File: src/rtl/ka_pkg.sv
// Shared types and helpers for the sequential Karatsuba carry-less multiplier.
// gf2_reduce is only called when KA_REDUCE_EN is defined.
package ka_pkg;

    typedef enum logic [2:0] {
        IDLE = 3'd0,
        LO   = 3'd1,
        HI   = 3'd2,
        MID  = 3'd3,
        COMB = 3'd4,
        RED  = 3'd5,
        DONE = 3'd6
    } state_t;

    // Widest vector gf2_reduce handles; supports W up to 64.
    localparam int KA_RED_MAX = 128;

    function automatic int clmul_width(input int n);
        return 2 * n - 1;
    endfunction

    // Folds bits 2w-2 down to w back into the field using poly (which includes x^w).
    function automatic logic [KA_RED_MAX-1:0] gf2_reduce(
        input logic [KA_RED_MAX-1:0] v,
        input logic [KA_RED_MAX-1:0] poly,
        input int                    w
    );
        logic [KA_RED_MAX-1:0] r;
        r = v;
        for (int i = KA_RED_MAX - 1; i >= 0; i--) begin
            if (i >= w && i <= 2 * w - 2 && r[i]) begin
                r = r ^ (poly << (i - w));
            end
        end
        return r;
    endfunction

endpackage

File: src/rtl/ka_mul_seq_clmul_core.sv
// Combinational schoolbook carry-less multiplier, N x N -> 2N-1 bits.
module clmul_core
    import ka_pkg::*;
#(
    parameter int N = 13
) (
    input  logic [N-1:0]              i_a,
    input  logic [N-1:0]              i_b,
    output logic [clmul_width(N)-1:0] o_p
);

    localparam int PW = clmul_width(N);

    logic [PW-1:0] w_pp [N];
    logic [PW-1:0] w_acc;

    for (genvar i = 0; i < N; i++) begin : g_row
        assign w_pp[i] = i_b[i] ? (PW'(i_a) << i) : '0;
    end

    always_comb begin
        w_acc = '0;
        for (int i = 0; i < N; i++) begin
            w_acc = w_acc ^ w_pp[i];
        end
    end

    assign o_p = w_acc;

endmodule

File: src/rtl/ka_mul_seq.sv
// Sequential one-level Karatsuba carry-less multiplier sharing one half-width core.
// Define KA_REDUCE_EN to add a RED state that reduces the product modulo POLY.
module ka_mul_seq
    import ka_pkg::*;
#(
    parameter int         W    = 26,
    parameter logic [W:0] POLY = '0
) (
    input  logic           clk,
    input  logic           rst_n,
    input  logic           in_valid,
    output logic           in_ready,
    input  logic [W-1:0]   a,
    input  logic [W-1:0]   b,
    output logic           out_valid,
    input  logic           out_ready,
    output logic [2*W-2:0] y,
    output logic           busy,
    output state_t         dbg_state
);

    // Handshakes: a transfer happens on a rising edge where valid and ready are
    // both high; out_valid and y hold steady until out_ready completes the transfer.

    localparam int N  = (W + 1) / 2;
    localparam int PW = clmul_width(N);
    localparam int YW = 2 * W - 1;

    state_t          r_state;
    logic [N-1:0]    r_a_lo, r_a_hi, r_b_lo, r_b_hi;
    logic [PW-1:0]   r_p_lo, r_p_hi, r_p_mid;
    logic [YW-1:0]   r_y;
    logic            r_in_ready, r_out_valid, r_busy;

    logic [N-1:0]    w_a_hi, w_b_hi;
    logic [N-1:0]    w_core_a, w_core_b;
    logic [PW-1:0]   w_core_p;
    logic [PW-1:0]   w_mid_sum;
    logic [YW-1:0]   w_y_full;

    // For odd W the high half is one bit narrower; zero-extend it to N.
    assign w_a_hi = N'(a[W-1:N]);
    assign w_b_hi = N'(b[W-1:N]);

    always_comb begin
        w_core_a = r_a_lo;
        w_core_b = r_b_lo;
        case (r_state)
            HI: begin
                w_core_a = r_a_hi;
                w_core_b = r_b_hi;
            end
            MID: begin
                w_core_a = r_a_lo ^ r_a_hi;
                w_core_b = r_b_lo ^ r_b_hi;
            end
            default: ;
        endcase
    end

    clmul_core #(.N(N)) u_core (
        .i_a (w_core_a),
        .i_b (w_core_b),
        .o_p (w_core_p)
    );

    // Shifts are done in the output width, so overflow bits (always zero) drop out.
    assign w_mid_sum = r_p_lo ^ r_p_hi ^ r_p_mid;
    assign w_y_full  = YW'(r_p_lo) ^ (YW'(w_mid_sum) << N) ^ (YW'(r_p_hi) << (2 * N));

    always_ff @(posedge clk or negedge rst_n) begin
        if (!rst_n) begin
            r_state     <= IDLE;
            r_a_lo      <= '0;
            r_a_hi      <= '0;
            r_b_lo      <= '0;
            r_b_hi      <= '0;
            r_p_lo      <= '0;
            r_p_hi      <= '0;
            r_p_mid     <= '0;
            r_y         <= '0;
            r_in_ready  <= 1'b1;
            r_out_valid <= 1'b0;
            r_busy      <= 1'b0;
        end else begin
            case (r_state)
                IDLE: begin
                    if (in_valid) begin
                        r_a_lo     <= a[N-1:0];
                        r_a_hi     <= w_a_hi;
                        r_b_lo     <= b[N-1:0];
                        r_b_hi     <= w_b_hi;
                        r_in_ready <= 1'b0;
                        r_busy     <= 1'b1;
                        r_state    <= LO;
                    end
                end
                LO: begin
                    r_p_lo  <= w_core_p;
                    r_state <= HI;
                end
                HI: begin
                    r_p_hi  <= w_core_p;
                    r_state <= MID;
                end
                MID: begin
                    r_p_mid <= w_core_p;
                    r_state <= COMB;
                end
                COMB: begin
                    r_y <= w_y_full;
`ifdef KA_REDUCE_EN
                    r_state <= RED;
`else
                    r_out_valid <= 1'b1;
                    r_state     <= DONE;
`endif
                end
`ifdef KA_REDUCE_EN
                RED: begin
                    r_y         <= YW'(gf2_reduce(KA_RED_MAX'(r_y), KA_RED_MAX'(POLY), W));
                    r_out_valid <= 1'b1;
                    r_state     <= DONE;
                end
`endif
                DONE: begin
                    if (out_ready) begin
                        r_out_valid <= 1'b0;
                        r_in_ready  <= 1'b1;
                        r_busy      <= 1'b0;
                        r_state     <= IDLE;
                    end
                end
                default: begin
                    r_out_valid <= 1'b0;
                    r_in_ready  <= 1'b1;
                    r_busy      <= 1'b0;
                    r_state     <= IDLE;
                end
            endcase
        end
    end

    assign in_ready  = r_in_ready;
    assign out_valid = r_out_valid;
    assign y         = r_y;
    assign busy      = r_busy;
    assign dbg_state = r_state;

endmodule
File: config.mk
export PLATFORM = ihp-sg13g2
export DESIGN_NAME = ka_mul_seq
export DESIGN_NICKNAME = d
export VERILOG_FILES = /design/src/rtl/ka_pkg.sv /design/src/rtl/ka_mul_seq_clmul_core.sv /design/src/rtl/ka_mul_seq.sv
export SDC_FILE = /design/constraint.sdc
export NUM_CORES = 1
export LEC_CHECK = 0
export BUFFER_PORTS_ARGS = -buffer_cell sg13g2_buf_2
export CORE_ASPECT_RATIO = 1.4
export CORE_MARGIN = 20
export CORE_UTILIZATION = 40
export CTS_CLUSTER_SIZE = 4
export DETAILED_ROUTE_END_ITERATION = 10
export SKIP_LAST_GASP = 1
export SLEW_MARGIN = 20
export SYNTH_ARGS = -nofsm -noshare
export SYNTH_HDL_FRONTEND = slang
export SYNTH_SLANG_ARGS = --single-unit
File: constraint.sdc
create_clock -name clk -period 2.5 [get_ports clk]
set_clock_uncertainty 0.05 [all_clocks]
set_input_delay 0.5 -clock clk [delete_from_list [all_inputs] [get_ports clk]]
set_output_delay 0.5 -clock clk [all_outputs]
set_load 0.01 [all_outputs]
==> results.md, run 1 <==
* Outcome: finished with violations
* Failing checks: fanout limit
* Setup violators final at 0
* Core Region at 0.04680 mm2
* Placed Instances at 1149
* XOR/XNOR Fraction of Synth Area at 15.59%
* Antenna Cells at 0
* # hold bufs at CTS at 0
* Proportion of layout cells with a drive suffix above 1 at 19.07%
* Global-route wire length before repair at 55.30 mm
* Top_reg_cell synth: dfrbpq_1
* Compound-Gate Fraction of Synth Area at 5.554%
* Number of synthesized register bits at 184
* Tcrit/Tclk final at 84.38%
* Synth area leader: dfrbpq_1
* RSZ-0062 raised after global routing: no
* Post-CTS Setup Bufs at 0
* Max-Slew Margin vs Limit at 84.03%
* Die area at 0.06731 mm2
* CP startpoint kind: flop
* Global Route Usage Sum at 7.153%
* Reg clk slew, reported paths at 30 ps
* Post-synthesis simple-gate area fraction at 13.80%
* WL/cell at 29.54 um
* Max-fanout violation count at 1
* Synth top area share at 47.01%
* Worst setup path class: flop to flop
* Fin. max-slew vios at 0
* Final non-filler cell total at 1206
* Register area share after synthesis at 47.01%
* Die Wd at 225.1 um
* DRT Pass-1 Iters at 5
* Cts repair resizes at 0
* Area after DPL at 0.02031 mm2
* Initial antenna violation count at 0
* WP data required at 2710 ps
* Drt via density at 6.110
* Metal4 Resource Use GR at 0.2277%
* PortBufs at 112
* Io pins at 113
* Syn_nets at 1049
* Unique cell type count in the Yosys netlist at 25
* Routability Congestion at 0.5086
* Crit end category: flop
* Final HPWL DP at 28.07 mm
* # H-tree levels at 5
* Synth Warn # at 1
* Fin Hold WS at 239.1 ps
* Initial DRC count at 352
* Gate Count Post-Synth at 993
* Clock buffer depth at 3
* Most used routing layer: Metal2
* Nets at 1256
* Clock Latency Late Sink at 390 ps
* Post-Syn Area per Cell at 19.31 um2
* Crit path time final at 2110 ps
* Clock root buffer master: buf_8
* HP Class: flop to flop
* Multiplexer area fraction after synthesis at 14.00%
* Vias in the first global route at 7894
* Die H at 299.1 um
* Grt Metal3 use at 11.22%
* Worst Max-Slew Pin Slew at 400.4 ps
* CTS tree: built
* Area grow syn2layout at 13.98%
* Max Clock Freq at 0.4740 GHz
* CP arrival at 2320 ps
* Vias at 7369
* Largest family of logic cells by synthesized area: XOR/XNOR gates
* Grt Metal2 use at 17.93%
* Largest net degree at the start of global routing at 17
* WL final at 35.63 mm
* Top area cells in the synthesized netlist: dfrbpq_1 (47%), mux2_1 (14%), xnor2_1 (11%)
* Cell row count at 67
* Final TNS setup at 0 ps
* GRT overflow at 0
* Final Hold Vio Count at 0
* Initial core utilization at 40.97%
* N_taps at 0
* Max Fanout on Critical Path at 8
* Cts bufs inserted at 49
* Max Cap Viol at 0
* DRC errors left at 0
* Routed Antenna Nets at 0
* Final Instance Area at 0.02186 mm2
* Mapped cell area at 0.01918 mm2
* Clock Sinks at 184
## layout make-up
cell class	count	area, um2
fillers	2691	24940
clock inverters	8	43.55
multi-input cells	741	9388
repair buffers	220	1887
flip-flops and latches	184	9014
clock buffers	49	1504
inverters	4	21.77
## synthesized netlist by cell type (3+ instances only)
cell / number
nor2_2: 5
buf_1: 25
buf_16: 3
nand2_1: 10
a21o_1: 3
nand3_1: 26
buf_4: 4
o21ai_1: 8
or2_1: 52
nor2_1: 138
xnor2_1: 140
dfrbpq_1: 184
buf_2: 26
nor4_2: 12
inv_1: 4
a21oi_2: 38
xor2_1: 66
mux2_1: 148
nor4_1: 46
buf_8: 6
a21oi_1: 42
## worst max-delay path, stage by stage, from the launching register on
cell and delay [ps]:
dfrbpq_1 210, nand2b_1 270, buf_1 230, a21oi_1 270, or2_1 250, buf_1 160, nor2_1 60, xor2_1 110
xnor2_1 110, xnor2_1 140, mux2_1 140
## sequential cells by signal, summed over array words and instances, names as in the netlist
register	count
busy	1
r_a_lo	13
out_valid	1
r_b_lo	13
r_p_lo	25
r_p_hi	25
r_a_hi	13
y	51
r_p_mid	25
r_b_hi	13
in_ready	1
dbg_state	3
## logic make-up (layout without fill, tap and decap cells)
logic type / after synthesis / after routing
XOR/XNOR: 206 / 206
buffers and inverters: 68 / 281
AND/OR/NAND/NOR: 294 / 294
AO/OA/AOI/OAI: 93 / 93
multiplexers: 148 / 148
flip-flops: 184 / 184
## metrics by stage
stage                     setup WS (ps)  util (%)
after global routing              227.4     46.70
after CTS                         370.6     46.70
after global placement            385.4     43.40
after floorplan                   824.6         -
final                             390.4     46.70
after detailed placement          348.3     43.40
## metal layers
layer / wire (um) / vias up / share of wire [%]
Metal1: - / 3941 / -
Metal5: 0 / - / 0
Metal2: 18940 / 3311 / 53
Metal4: 1001 / 0 / 2.8
Metal3: 15690 / 117 / 44
## worst paths after layout
check                                          from                endpoint  slack, ps  depth (start not counted)
setup / recovery           dbg_state[2]$_DFFE_PN0P_   r_p_hi[6]$_DFFE_PN0P_        390                         10
hold / removal                 in_ready$_DFFE_PN1P_    in_ready$_DFFE_PN1P_        240                          2
setup reg to reg           dbg_state[2]$_DFFE_PN0P_   r_p_hi[6]$_DFFE_PN0P_        390                         10
hold reg to reg                in_ready$_DFFE_PN1P_    in_ready$_DFFE_PN1P_        240                          2
max in group asynchronous                     rst_n  r_p_lo[23]$_DFFE_PN0P_       1380                          4
min in group asynchronous                     rst_n   r_a_lo[4]$_DFFE_PN0P_        370                          1
## placed cells by master (no fill, tap or decap), drive strengths merged, types with 10 or more instances in the layout
cell type / count
xor2: 66
buf: 269
nor4: 58
a21oi: 80
nand3: 26
mux2: 148
nand2: 10
or2: 52
inv: 12
xnor2: 140
dfrbpq: 184
nor2: 143
Power of run 1 is left out: the tool's default activity adds up to more than one toggle a clock period on the data nets, which glitch-free logic cannot reach.
==> inputs of run 2 (changes only) <==
--- a/config.mk
+++ b/config.mk
@@ -5,6 +5,7 @@
 export SDC_FILE = /design/constraint.sdc
 export NUM_CORES = 1
 export LEC_CHECK = 0
+export ABC_AREA = 1
 export BUFFER_PORTS_ARGS = -buffer_cell sg13g2_buf_2
 export CORE_ASPECT_RATIO = 1.4
 export CORE_MARGIN = 20
==> constraint.sdc (replaced) <==
create_clock -name clk -period 2.17 [get_ports clk]
set_clock_uncertainty 0.05 [all_clocks]
set_input_delay 0.434 -clock clk [delete_from_list [all_inputs] [get_ports clk]]
set_output_delay 0.434 -clock clk [all_outputs]
set_load 0.01 [all_outputs]
==> run 2 against run 1 <==
The run still ends with fanout limit unresolved; critical path type unchanged; flip-flop and latch count is the same; critical endpoint is now r_p_hi[16]$_DFFE_PN0P_; non-clock buffer count grew 87; fmax rose by 3.5%.
==> results.md, run 2 <==
* Max Cap Viol at 0 (unchanged)
* Routed Antenna Nets at 0 (unchanged)
* R2R Setup Slk at 130 ps (-260 ps)
* Synth Warn # at 1 (unchanged)
* Worst setup path class: flop to flop
* Fin. max-slew vios at 0 (unchanged)
* Crit end category: flop
* Most common cell in the netlist: xnor2_1
* Vias in the first global route at 8176 (+3.6%)
* Routability Congestion at 0.5197 (+2.2%)
* Failing checks: fanout limit
* HP Class: primary input to flop
* PortBufs at 112 (unchanged)
* WL/cell at 25.27 um (-14%)
* Synth area leader: dfrbpq_1
* Max Fanout on Critical Path at 6 (-2)
* Nets at 1460 (+16%)
* Most used cell, CP: xnor2_1
* Synth top area share at 48.34% (+1.3 points)
* Mapped cell area at 0.01865 mm2 (-2.8%)
* CP max stage cell: dfrbpq_2
* Global-route wire length before repair at 54.65 mm (-1.2%)
* CTS tree: built
* Tcrit/Tclk final at 93.93% (+9.5 points)
* Clock Latency Late Sink at 390 ps (about the same)
* Syn_nets at 1163 (+11%)
* Io pins at 113 (unchanged)
* Post-Syn Area per Cell at 16.84 um2 (-13%)
* Final HPWL DP at 27.90 mm (-0.61%)
* Most frequent cells after synthesis: xnor2_1 (218), nand2_1 (213), dfrbpq_1 (184)
* Clock root buffer master: buf_8
* Largest register FFs at 51 (unchanged)
* Largest net degree at the start of global routing at 17 (unchanged)
* Top area cells in the synthesized netlist: dfrbpq_1 (48%), xnor2_1 (17%), nand2_1 (8.3%)
* Number of synthesized register bits at 184 (unchanged)
* Setup violators final at 0 (unchanged)
* DRC errors left at 0 (unchanged)
* Outcome: finished with violations
* Die Wd at 222.5 um (-1.1%)
* Die area at 0.06573 mm2 (-2.3%)
* Max-Slew Margin vs Limit at 82.69% (-1.3 points)
* Reg clk slew, reported paths at 30 ps (about the same)
* WP data required at 2380 ps (-330 ps)
* Cts bufs inserted at 49 (unchanged)
* Final TNS setup at 0 ps (unchanged)
* CP arrival at 2250 ps (-70 ps)
* Critical path's top delay family: XOR/XNOR gates
* Unique cell type count in the Yosys netlist at 24 (-4.0%)
* Initial antenna violation count at 0 (unchanged)
* Area grow syn2layout at 19.70%
* Gate Count Post-Synth at 1107 (+11%)
* Drt via density at 5.595 (-8.4%)
* Max Clock Freq at 0.4906 GHz (+3.5%)
* DRT Pass-1 Iters at 4 (-1)
* Initial core utilization at 41.08% (+0.11 points)
* Final Hold Vio Count at 0 (unchanged)
* Worst Max-Slew Pin Slew at 434.0 ps (+33.69 ps)
* Proportion of layout cells with a drive suffix above 1 at 15.74% (-3.3 points)
* Max-fanout violation count at 1 (unchanged)
* CP startpoint kind: flop
* # H-tree levels at 5 (unchanged)
* Crit path time final at 2038 ps (-71.36 ps)
* Antenna Cells at 0 (unchanged)
* Final non-filler cell total at 1410 (+17%)
* Critical path cell sequence: nor2_2 > nand2_2 > buf_8 > buf_1 > nand2_1 > xnor2_1 > buf_2 > buf_1 > nand2_1 > xnor2_1 > xnor2_1 > xnor2_1 > xnor2_1 > a21oi_1
* Clock buffer depth at 3 (unchanged)
* CP max stage delay at 210 ps (-60 ps)
* Cell row count at 66 (-1.5%)
* Core Region at 0.04539 mm2 (-3.0%)
* CP Buf/Inv Count at 4 (+2)
* Vias at 7889 (+7.1%)
* Initial DRC count at 358 (+1.7%)
* Die H at 295.5 um (-1.2%)
* Most common cell after layout, fill and taps aside: xnor2_1
* WL final at 35.63 mm (about the same)
* Clock Sinks at 184 (unchanged)
* GRT overflow at 0 (unchanged)
* # hold bufs at CTS at 0 (unchanged)
* Top_reg_cell synth: dfrbpq_1
* Register area share after synthesis at 48.34% (+1.3 points)
* RSZ-0062 raised after global routing: yes
* N_taps at 0 (unchanged)
* Global Route Usage Sum at 7.125% (-0.027 points)
* Placed Instances at 1304 (+13%)
* Most frequent cells in the layout: xnor2_1 (218), nand2_1 (211), dfrbpq_1 (182)
run 2: cell types whose count changed in the layout (fill, tap and decap cells not counted), sizes merged, moves of 10 or more:
cell,delta
inv,+42
nand3,-13
buf,+87
mux2,-74
nand2,+206
nor4,-57
xor2,-37
xnor2,+78
or2,-52
a21oi,+10
run 2: metrics by stage:
step                      instance area (um2)  hold WS, ps  util [%]  setup WS (ps)
after floorplan                         18650        219.2         -          436.6
after global placement                  20280        233.9     44.69          15.46
after detailed placement                20280        235.5     44.69         -34.97
after CTS                               21870        164.9     48.20          60.65
after global routing                    22320        88.28     49.18         -53.77
final                                   22320        174.6     49.18          131.8
run 2: what timing repair did:
| action | in CTS | in global routing |
|---|---|---|
| setup endpoints to repair | 10 | 55 |
| hold endpoints to repair | 0 | 0 |
| pin swaps | 2 | 23 |
| setup buffers | 4 | 46 |
| cloned | 0 | 0 |
| resized for setup | 0 | 15 |
run 2: worst register-to-register path: cells and delay by family, from the launching register on:
| kind | cells | stage delay, ps |
|---|---|---|
| buffers and inverters | 4 | 440 |
| xor gates and xnor gates | 5 | 760 |
| and+or+nand+nor | 4 | 350 |
| AOI/OAI and AO/OA | 1 | 100 |
| DFF | 1 | 210 |
run 2: kinds of logic (layout without fill, tap and decap cells):
logic type	count (synthesis)	after routing	share of synthesized area [%]
compound gates	106	106	5.157
xor+xnor	247	247	19.23
buf+inv	107	410	4.466
flops	184	184	48.34
mux	74	74	7.201
simple gates	389	389	15.61
run 2: final timing paths:
path | start | to | cells after the start
max | dbg_state[2]$_DFFE_PN0P_ | r_p_hi[16]$_DFFE_PN0P_ | 14
max in group asynchronous | rst_n | r_a_lo[0]$_DFFE_PN0P_ | 4
min | b[24] | r_b_hi[11]$_DFFE_PN0P_ | 3
min in group asynchronous | rst_n | r_p_lo[14]$_DFFE_PN0P_ | 1
max reg2reg | dbg_state[2]$_DFFE_PN0P_ | r_p_hi[16]$_DFFE_PN0P_ | 14
min reg2reg | r_b_hi[11]$_DFFE_PN0P_ | r_b_hi[11]$_DFFE_PN0P_ | 2
run 2: routing by layer:
| layer | vias up | global-route usage [%] | routed length [um] |
|---|---|---|---|
| Metal5 | - | 0 | 0 |
| Metal1 | 4241 | - | - |
| Metal3 | 149 | 11.79 | 16030 |
| Metal4 | 0 | 0.07160 | 1159 |
| Metal2 | 3499 | 17.08 | 18440 |
run 2: final cells by class:
class	instances	area, um2
clock inverters	8	43.55
repair buffers	307	2684
fillers	2615	23060
clock buffers	49	1504
flip-flops and latches	184	9018
inverters	46	257.6
multi-input cells	816	8814
Power of run 2 is left out for the same reason.
